### src/rtl/pipe_pkg.sv
// rtl/pipe_pkg.sv - shared pipeline stage types and helpers
package pipe_pkg;

   // Stage register occupancy states
   typedef enum logic [1:0] {
      PS_EMPTY,
      PS_FULL,
      PS_SKID
   } pipe_state_t;

   // Fetch/decode boundary payload
   typedef struct packed {
      logic [31:0] instr;
      logic [31:0] npc;
   } if_id_t;

   localparam int IF_ID_W = $bits(if_id_t);

   // Number of payload entries held in a given state
   function automatic logic [1:0] state_occ(input pipe_state_t s);
      case (s)
         PS_FULL: state_occ = 2'd1;
         PS_SKID: state_occ = 2'd2;
         default: state_occ = 2'd0;
      endcase
   endfunction

endpackage

### src/rtl/pipe_skid_reg_if.sv
// rtl/pipe_skid_reg_if.sv - valid/ready/data handshake bundle
interface pipe_skid_reg_if
   import pipe_pkg::*;
#(
   parameter int DATA_W = IF_ID_W
);
   logic              valid;
   logic              ready;
   logic [DATA_W-1:0] data;

   // Producer side drives valid/data and observes ready
   modport master (output valid, output data, input ready);
   // Consumer side observes valid/data and drives ready
   modport slave  (input valid, input data, output ready);
endinterface

### src/rtl/pipe_sat_counter.sv
// rtl/pipe_sat_counter.sv - saturating event counter with synchronous clear
module pipe_sat_counter #(
   parameter int CNT_W = 16
) (
   input  logic             CLK,
   input  logic             nRST,
   input  logic             clr,
   input  logic             inc,
   output logic [CNT_W-1:0] count
);

   // Clear wins over increment; the count sticks at all-ones instead of wrapping
   always_ff @(posedge CLK) begin
      if (!nRST) begin
         count <= '0;
      end else if (clr) begin
         count <= '0;
      end else if (inc && (count != {CNT_W{1'b1}})) begin
         count <= count + CNT_W'(1);
      end
   end

endmodule

### src/rtl/pipe_skid_reg.sv
// rtl/pipe_skid_reg.sv - pipeline stage register with optional skid entry, flush and stall counter
module pipe_skid_reg
   import pipe_pkg::*;
#(
   parameter int                DATA_W    = IF_ID_W,
   parameter logic [DATA_W-1:0] RESET_VAL = '0,
   parameter bit                SKID      = 1'b1,
   parameter int                CNT_W     = 16
) (
   input  logic             CLK,
   input  logic             nRST,
   input  logic             flush,
   pipe_skid_reg_if.slave   in_if,
   pipe_skid_reg_if.master  out_if,
   output logic [1:0]       occupancy,
   input  logic             clr_stats,
   output logic [CNT_W-1:0] stall_cnt
);

   pipe_state_t       state_q, state_d;
   logic [DATA_W-1:0] main_q, main_d;
   logic [DATA_W-1:0] skid_q, skid_d;
   logic              in_fire, out_fire;

   // With the skid entry, ready depends only on state flops; otherwise it looks through to out_ready
   assign in_if.ready  = SKID ? (state_q != PS_SKID)
                              : ((state_q == PS_EMPTY) || out_if.ready);
   assign out_if.valid = (state_q != PS_EMPTY);
   // main is forced to RESET_VAL whenever the stage empties, so it doubles as the idle output
   assign out_if.data  = main_q;
   assign occupancy    = state_occ(state_q);

   assign in_fire  = in_if.valid && in_if.ready;
   assign out_fire = out_if.valid && out_if.ready;

   // Next state and payload; in_data is only ever sampled on an accepted transfer
   always_comb begin
      state_d = state_q;
      main_d  = main_q;
      skid_d  = skid_q;
      if (flush) begin
         state_d = PS_EMPTY;
         main_d  = RESET_VAL;
         skid_d  = RESET_VAL;
      end else begin
         case (state_q)
            PS_EMPTY: begin
               if (in_fire) begin
                  state_d = PS_FULL;
                  main_d  = in_if.data;
               end
            end
            PS_FULL: begin
               if (in_fire && out_fire) begin
                  main_d = in_if.data;
               end else if (out_fire) begin
                  state_d = PS_EMPTY;
                  main_d  = RESET_VAL;
               end else if (in_fire && SKID) begin
                  state_d = PS_SKID;
                  skid_d  = in_if.data;
               end
            end
            PS_SKID: begin
               if (out_fire) begin
                  state_d = PS_FULL;
                  main_d  = skid_q;
                  skid_d  = RESET_VAL;
               end
            end
            default: begin
               state_d = PS_EMPTY;
               main_d  = RESET_VAL;
               skid_d  = RESET_VAL;
            end
         endcase
      end
   end

   // State and payload registers
   always_ff @(posedge CLK) begin
      if (!nRST) begin
         state_q <= PS_EMPTY;
         main_q  <= RESET_VAL;
         skid_q  <= RESET_VAL;
      end else begin
         state_q <= state_d;
         main_q  <= main_d;
         skid_q  <= skid_d;
      end
   end

   pipe_sat_counter #(
      .CNT_W (CNT_W)
   ) u_stall_cnt (
      .CLK   (CLK),
      .nRST  (nRST),
      .clr   (clr_stats),
      .inc   (out_if.valid && !out_if.ready),
      .count (stall_cnt)
   );

endmodule

### src/flat_wrapper.sv
// flat-port wrapper written by rule: the top's interface ports become plain ports
module pipe_skid_reg_flat import pipe_pkg::*;
#(
   parameter int                DATA_W    = IF_ID_W,
   parameter logic [DATA_W-1:0] RESET_VAL = '0,
   parameter bit                SKID      = 1'b1,
   parameter int                CNT_W     = 16
)
  (CLK, nRST, flush, occupancy, clr_stats, stall_cnt, in_if_valid, in_if_data, in_if_ready, out_if_valid, out_if_data, out_if_ready);
  pipe_skid_reg_if #(.DATA_W(DATA_W)) in_if_i ();
  pipe_skid_reg_if #(.DATA_W(DATA_W)) out_if_i ();
  input  logic CLK;
  input  logic nRST;
  input  logic flush;
  output logic [1:0] occupancy;
  input  logic clr_stats;
  output logic [CNT_W-1:0] stall_cnt;
  input wire logic [$bits(in_if_i.valid)-1:0] in_if_valid;
  input wire logic [$bits(in_if_i.data)-1:0] in_if_data;
  output wire logic [$bits(in_if_i.ready)-1:0] in_if_ready;
  output wire logic [$bits(out_if_i.valid)-1:0] out_if_valid;
  output wire logic [$bits(out_if_i.data)-1:0] out_if_data;
  input wire logic [$bits(out_if_i.ready)-1:0] out_if_ready;
  assign in_if_i.valid = in_if_valid;
  assign in_if_i.data = in_if_data;
  assign in_if_ready = in_if_i.ready;
  assign out_if_valid = out_if_i.valid;
  assign out_if_data = out_if_i.data;
  assign out_if_i.ready = out_if_ready;
  pipe_skid_reg #(.DATA_W(DATA_W), .RESET_VAL(RESET_VAL), .SKID(SKID), .CNT_W(CNT_W)) u_core (.CLK(CLK), .nRST(nRST), .flush(flush), .in_if(in_if_i), .out_if(out_if_i), .occupancy(occupancy), .clr_stats(clr_stats), .stall_cnt(stall_cnt));
endmodule
### config.mk
export PLATFORM = asap7
export DESIGN_NAME = pipe_skid_reg_flat
export DESIGN_NICKNAME = d
export VERILOG_FILES = /design/src/rtl/pipe_pkg.sv /design/src/rtl/pipe_skid_reg_if.sv /design/src/rtl/pipe_sat_counter.sv /design/src/rtl/pipe_skid_reg.sv /design/src/flat_wrapper.sv
export SDC_FILE = /design/constraint.sdc
export NUM_CORES = 1
export LEC_CHECK = 0
export BUFFER_PORTS_ARGS = -buffer_cell BUFx2_ASAP7_75t_R
export CORE_ASPECT_RATIO = 1.1
export CORE_MARGIN = 1
export CORE_UTILIZATION = 45
export CORNER = TC
export CTS_CLUSTER_DIAMETER = 15
export DETAILED_ROUTE_END_ITERATION = 8
export PLACE_DENSITY = 0.72
export SLEW_MARGIN = 10
export SYNTH_ARGS = -nofsm -noshare
export SYNTH_HDL_FRONTEND = slang
export SYNTH_SLANG_ARGS = --single-unit
### constraint.sdc
# times in ps, capacitances in fF
create_clock -name CLK -period 270 [get_ports CLK]
set_input_delay 40.5 -clock CLK [delete_from_list [all_inputs] [get_ports CLK]]
set_output_delay 40.5 -clock CLK [all_outputs]
set_load 0.5 [all_outputs]
==> results of run 1 <==
[layout by cell type, fill, tap and decap left out, types with 3 or more instances in the layout]
cell type and n:
BUFx12f 9, AO21x1 24, OA211x2 86, AO31x2 4, OA21x2 129, NAND3x1 3
INVx1 148, AND3x1 107, OR2x2 4, NOR2x2 4, BUFx6f 40, BUFx10 20
BUFx2 197, BUFx4f 9, NAND2x1 23, AND2x2 21, DFFHQNx1 144, AND5x1 68
NOR2x1 10, BUFx3 59, OR4x1 52, AOI211x1 3, OR4x2 3, OR3x1 21
BUFx8 4, INVx3 4
[power breakdown]
group / switching, mW / internal, mW
Sequential: 0.00494 / 0.665
Combinational: 0.127 / 0.139
Clock: 0.263 / 0.372
Total: 0.395 / 1.18
[final timing paths]
path | to | cells after the start
setup / recovery | u_core.out_if.data[43] | 7
hold / removal | u_core.skid_q[6] | 3
setup reg to reg | u_core.out_if.data[43] | 7
hold reg to reg | u_core.u_stall_cnt.count[15] | 2
[synthesized netlist by cell type, types with 2 or more instances]
cell      count  area [µm²]
NOR2x1       12        1.05
OR4x1        52        5.31
NAND2x1      25        2.19
AO31x2        4       0.933
NAND3x1       3       0.481
AO211x2       2       0.467
OAI21x1       2       0.233
AND5x1       70        8.16
OR2x2         4       0.350
AOI21x1       2       0.233
OA21x2      129        13.2
BUFx3         5       0.437
INVx1       152        6.65
AND2x2       22        1.92
DFFHQNx1    146        42.6
OR3x1        21        1.84
AOI211x1      3       0.525
OA211x2      86        10.0
AO21x1       26        2.27
OR4x2         3       0.350
BUFx2        99        7.22
AND3x1      108        9.45
[state kept, by name, indices dropped and copies added, names as in the netlist]
| signal | flops |
|---|---|
| u_core.u_stall_cnt.count | 16 |
| u_core.out_if.data | 64 |
| u_core.skid_q | 64 |
| u_core.state_q | 2 |
[cells by family (layout without fill, tap and decap cells)]
kind of cell           count (synthesis)  count (layout)  share of synthesized area
AND/OR/NAND/NOR                      321             322                      0.268
AO/OA/AOI/OAI                        255             255                      0.240
buffers and inverters                258             500                      0.126
flip-flops                           146             146                      0.365
[metrics by stage]
stage	setup slack (ps)	util
4_1_cts	-24.2	0.560
5_1_grt	-31.8	0.580
6_report	-31.2	0.580
3_5_place_dp	-8.04	0.509
3_3_place_gp	-4.07	0.509
2_1_floorplan	6.84	-
[worst max-delay path, stage by stage (launching register included)]
cell      delay, ps
DFFHQNx3         84
BUFx6f           28
OA211x2          43
BUFx6f           29
NOR2x2           24
BUFx6f           25
BUFx12f          18
OA211x2          27
[repair_timing]
item,CTS,global route
hold endpoints to repair,20,23
gates cloned,15,6
setup endpoints to repair,20,137
gates resized for setup,70,33
setup buffers,19,18
hold buffers,22,23
pin swaps,14,29
[per-layer routing]
metal  up-vias  global-route usage  part of all wire
M6           0                   0                 0
M2        5533               0.252              0.36
M7           -                   0                 0
M1        3957                   -                 -
M4         116              0.0273              0.11
M3         797               0.230              0.50
M5           0              0.0326             0.033
[final cells by class]
| class | count | area, µm² |
|---|---|---|
| repair buffers | 316 | 29.9 |
| inverters | 152 | 6.75 |
| clock inverters | 5 | 0.423 |
| multi-input cells | 577 | 60.1 |
| clock buffers | 27 | 4.90 |
| well taps | 124 | 3.62 |
| fillers | 1320 | 108 |
| flip-flops and latches | 146 | 42.6 |
==> impl_metrics.env, run 1 <==
export IMPL_grt_pass1_vias=9329
export IMPL_initialDrtViolationCount=214
export IMPL_io_buffers=153
export IMPL_p_leak_nw=156
export IMPL_diodes=0
export IMPL_hp_start="in_if_data[6]"
export IMPL_final_cells=1347
export IMPL_root_buffer="BUFx4"
export IMPL_min_path_type="primary input to flop"
export IMPL_violations="negative setup slack"
export IMPL_worst_pin_slew_ps=125
export IMPL_wl_m3_um=1570
export IMPL_worstSetupStartpoint="u_core.state_q[1]"
export IMPL_worstPathMaxFanout=8
export IMPL_r2r_setup_slack_ps=-31
export IMPL_fin_ws_ps=-31.2
export IMPL_worstSetupPathType="flop to flop"
export IMPL_routed_wl_m4_um=337
export IMPL_dieArea_um2=327
export IMPL_start_util=0.455
export IMPL_m2Wirelength_um=1160
export IMPL_drive_above_1_share=0.503
export IMPL_yosys_register_bits=146
export IMPL_numClockSinks=146
export IMPL_place_inst=1216
export IMPL_period_needed_ps=301
export IMPL_max_clock_freq_ghz=3.32
export IMPL_rows=62
export IMPL_p_per_area_nw_per_um2=10600
export IMPL_routed_wirelength_um=3180
export IMPL_grtUsageTotal=0.112
export IMPL_irDropWorstVdd_v=0.00428
export IMPL_maxSlewHeadroom=0.610
export IMPL_via_count=10400
export IMPL_finalHoldWorstSlack_ps=4.12
export IMPL_cp_end_kind="flop"
export IMPL_ios=154
export IMPL_core_area_um2=256
export IMPL_power_total_mw=1.57
export IMPL_drv_slew=0
export IMPL_cts_tree="built"
export IMPL_ys_types=26
export IMPL_ant_nets=0
export IMPL_synth_ff_type="DFFHQNx1"
export IMPL_skew_ps=6.09
export IMPL_die_w_um=17.3
export IMPL_place_area_um2=130
export IMPL_first_pass_iters=4
export IMPL_yosysSeqAreaShare=0.365
export IMPL_required_ps=340
export IMPL_gp_congestion=0.553
export IMPL_maxCapViolCount=0
export IMPL_post_route_period_util=1.12
export IMPL_cts_inserted_buffers=17
export IMPL_dp_hpwl_um=1870
export IMPL_final_nets=1280
export IMPL_final_setup_tns_ps=-2836
export IMPL_via_per_inst=7.72
export IMPL_syn_nets=1050
export IMPL_rsz0062_at_grt="yes"
export IMPL_clk_pin_slew_worst_paths_ps=16
export IMPL_setup_viol=134
export IMPL_status="finished with violations"
export IMPL_r2r_start="u_core.state_q[1]"
export IMPL_htreeDepth=4
export IMPL_worstPathArrival_ps=371
export IMPL_synth_cells=980
export IMPL_fin_area_um2=148
export IMPL_grt_pass1_wl_um=4750
export IMPL_syn_avg_cell_area_um2=0.119
export IMPL_yosysWarnings=1
export IMPL_die_h_um=18.9
export IMPL_hold_violations=0
export IMPL_grt_max_degree=48
export IMPL_start_kind="flop"
export IMPL_grt_ovfl_total=0
export IMPL_async_reset_ff_frac=0
export IMPL_route_detailed_drc=0
export IMPL_area_growth_pct=27.3
export IMPL_cts_path_max_buffers=2
export IMPL_post_drt_wl_per_cell_um=2.36
export IMPL_syn_area_um2=116
export IMPL_clk_latency_ps=86
(Power assumes the default switching activity.)
==> inputs of run 2 (changes only) <==
Settings changed: PLACE_DENSITY 0.72 to 0.8.
==> impl_metrics.env, run 2 (synthesis results as in run 1) <==
export IMPL_final_cells=1355
export IMPL_cts_path_max_buffers=2
export IMPL_cts_tree="built"
export IMPL_grtUsageTotal=0.111
export IMPL_ant_nets=0
export IMPL_dp_hpwl_um=1910
export IMPL_grt_ovfl_total=0
export IMPL_min_to="u_core.skid_q[48]"
export IMPL_crit_family="buffers and inverters"
export IMPL_worst_pin_slew_ps=121
export IMPL_grt_pass1_vias=9313
export IMPL_worstSetupPathType="flop to flop"
export IMPL_slowest_delay_ps=76
export IMPL_status="finished with violations"
export IMPL_cts_inserted_buffers=17
export IMPL_clk_latency_ps=87
export IMPL_rows=62
export IMPL_final_common_cell="BUFx2"
export IMPL_place_inst=1213
export IMPL_cp_num_buf_inv=5
export IMPL_die_w_um=17.3
export IMPL_hp_start="in_if_data[48]"
export IMPL_required_ps=341
export IMPL_dieArea_um2=327
export IMPL_gp_congestion=0.545
export IMPL_htreeDepth=4
export IMPL_area_growth_pct=28.0
export IMPL_r2r_start="u_core.state_q[1]"
export IMPL_worstRegToRegCells=8
export IMPL_maxSlewHeadroom=0.622
export IMPL_layout_common_cells="BUFx2, INVx1, DFFHQNx1"
export IMPL_fin_area_um2=149
export IMPL_maxCapViolCount=0
export IMPL_numClockSinks=146
export IMPL_cp_end_kind="flop"
export IMPL_setup_viol=90
export IMPL_max_clock_freq_ghz=3.37
export IMPL_drive_above_1_share=0.507
export IMPL_initialDrtViolationCount=253
export IMPL_critical_path_cell_chain="BUFx6f -> BUFx6f -> OA211x2 -> BUFx6f -> NOR2x2 -> BUFx6f -> BUFx12f -> OA211x2"
export IMPL_core_area_um2=256
export IMPL_die_h_um=18.9
export IMPL_grt_max_degree=50
export IMPL_skew_ps=6.04
export IMPL_worstPathMaxFanout=8
export IMPL_first_pass_iters=4
export IMPL_p_per_area_nw_per_um2=11200
export IMPL_period_needed_ps=297
export IMPL_power_total_mw=1.67
export IMPL_clk_pin_slew_worst_paths_ps=16
export IMPL_diodes=0
export IMPL_final_nets=1288
export IMPL_slowest_stage="DFFHQNx3"
export IMPL_ios=154
export IMPL_irDropWorstVdd_v=0.00737
export IMPL_via_count=10600
export IMPL_via_per_inst=7.81
export IMPL_r2r_setup_slack_ps=-27
export IMPL_hold_depth=3
export IMPL_grt_pass1_wl_um=4720
export IMPL_post_route_period_util=1.10
export IMPL_violations="negative setup slack"
export IMPL_path_common_cell="BUFx6f"
export IMPL_rsz0062_at_grt="yes"
export IMPL_start_kind="flop"
export IMPL_post_drt_wl_per_cell_um=2.34
export IMPL_route_detailed_drc=0
export IMPL_routed_wirelength_um=3170
export IMPL_hold_violations=0
export IMPL_fin_ws_ps=-26.9
export IMPL_place_area_um2=130
export IMPL_worstPathArrival_ps=368
export IMPL_drv_slew=0
export IMPL_r2r_end="u_core.out_if.data[16]"
export IMPL_final_setup_tns_ps=-1624
export IMPL_fill_cells=1268
export IMPL_min_path_type="primary input to flop"
export IMPL_start_util=0.455
export IMPL_io_buffers=153
export IMPL_post_place_ws_ps=-11.1
export IMPL_p_leak_nw=156
export IMPL_root_buffer="BUFx4"
## run 2: changes by cell type in the layout (fill, tap and decap cells not counted), moves of 4 or more
cell    before  now
BUFx2      197  214
BUFx3       59   63
BUFx4f       9    3
BUFx6f      40   31
INVx6        0    6
## run 2: how the worst max path moves through the flow
stage | startpoint | endpoint | slack (ps) | depth (start not counted)
2_1_floorplan | u_core.u_stall_cnt.count[1] | u_core.u_stall_cnt.count[0] | 7 | 5
3_3_place_gp | u_core.state_q[1] | u_core.out_if.data[33] | -2 | 5
3_5_place_dp | u_core.state_q[1] | u_core.out_if.data[32] | -11 | 5
4_1_cts | u_core.state_q[1] | occupancy[1] | -26 | 6
5_1_grt | u_core.state_q[1] | u_core.out_if.data[16] | -32 | 8
6_report | u_core.state_q[1] | u_core.out_if.data[16] | -27 | 8
## run 2: report_power, final
group          switching (mW)  internal, mW
Clock                   0.290         0.454
Sequential            0.00484         0.663
Combinational           0.125         0.136
Total                   0.420          1.25
## run 2: tightest hold or removal path, delay by kind of cell
kind | cells | cell delay, ps
AOI/OAI and AO/OA | 1 | 22
buffers and inverters | 1 | 17
and+or+nand+nor | 1 | 22
## run 2: per-layer routing
layer | up-vias | wire length, µm | GRT usage
M1 | 3971 | - | -
M2 | 5639 | 1090 | 0.248
M3 | 845 | 1590 | 0.227
M4 | 128 | 387 | 0.0326
M5 | 0 | 106 | 0.0347
M6 | 0 | 0 | 0
M7 | - | 0 | 0
## run 2: layout make-up
| class | instances | area, µm² | area share |
|---|---|---|---|
| clock buffers | 24 | 5.55 | 0.0373 |
| clock inverters | 8 | 0.860 | 0.00577 |
| inverters | 152 | 6.81 | 0.0457 |
| multi-input cells | 576 | 59.9 | 0.402 |
| flip-flops and latches | 146 | 42.6 | 0.286 |
| well taps | 124 | 3.62 | 0.0243 |
| repair buffers | 325 | 29.7 | 0.199 |
## run 2: timing repair
item                                    in CTS  in global routing
hold buffers                                45                 20
cloned                                       8                  5
pin swaps                                    2                 16
gates resized for setup                     38                 22
hold endpoints to repair                    43                 20
endpoints found under the setup margin      62                132
setup buffers                               14                 20
## run 2: metrics by stage
step            util  hold WS [ps]
4_1_cts        0.566        0.0854
3_5_place_dp   0.509          70.3
6_report       0.583          3.98
3_3_place_gp   0.509          69.5
2_1_floorplan      -          52.4
5_1_grt        0.583         0.303
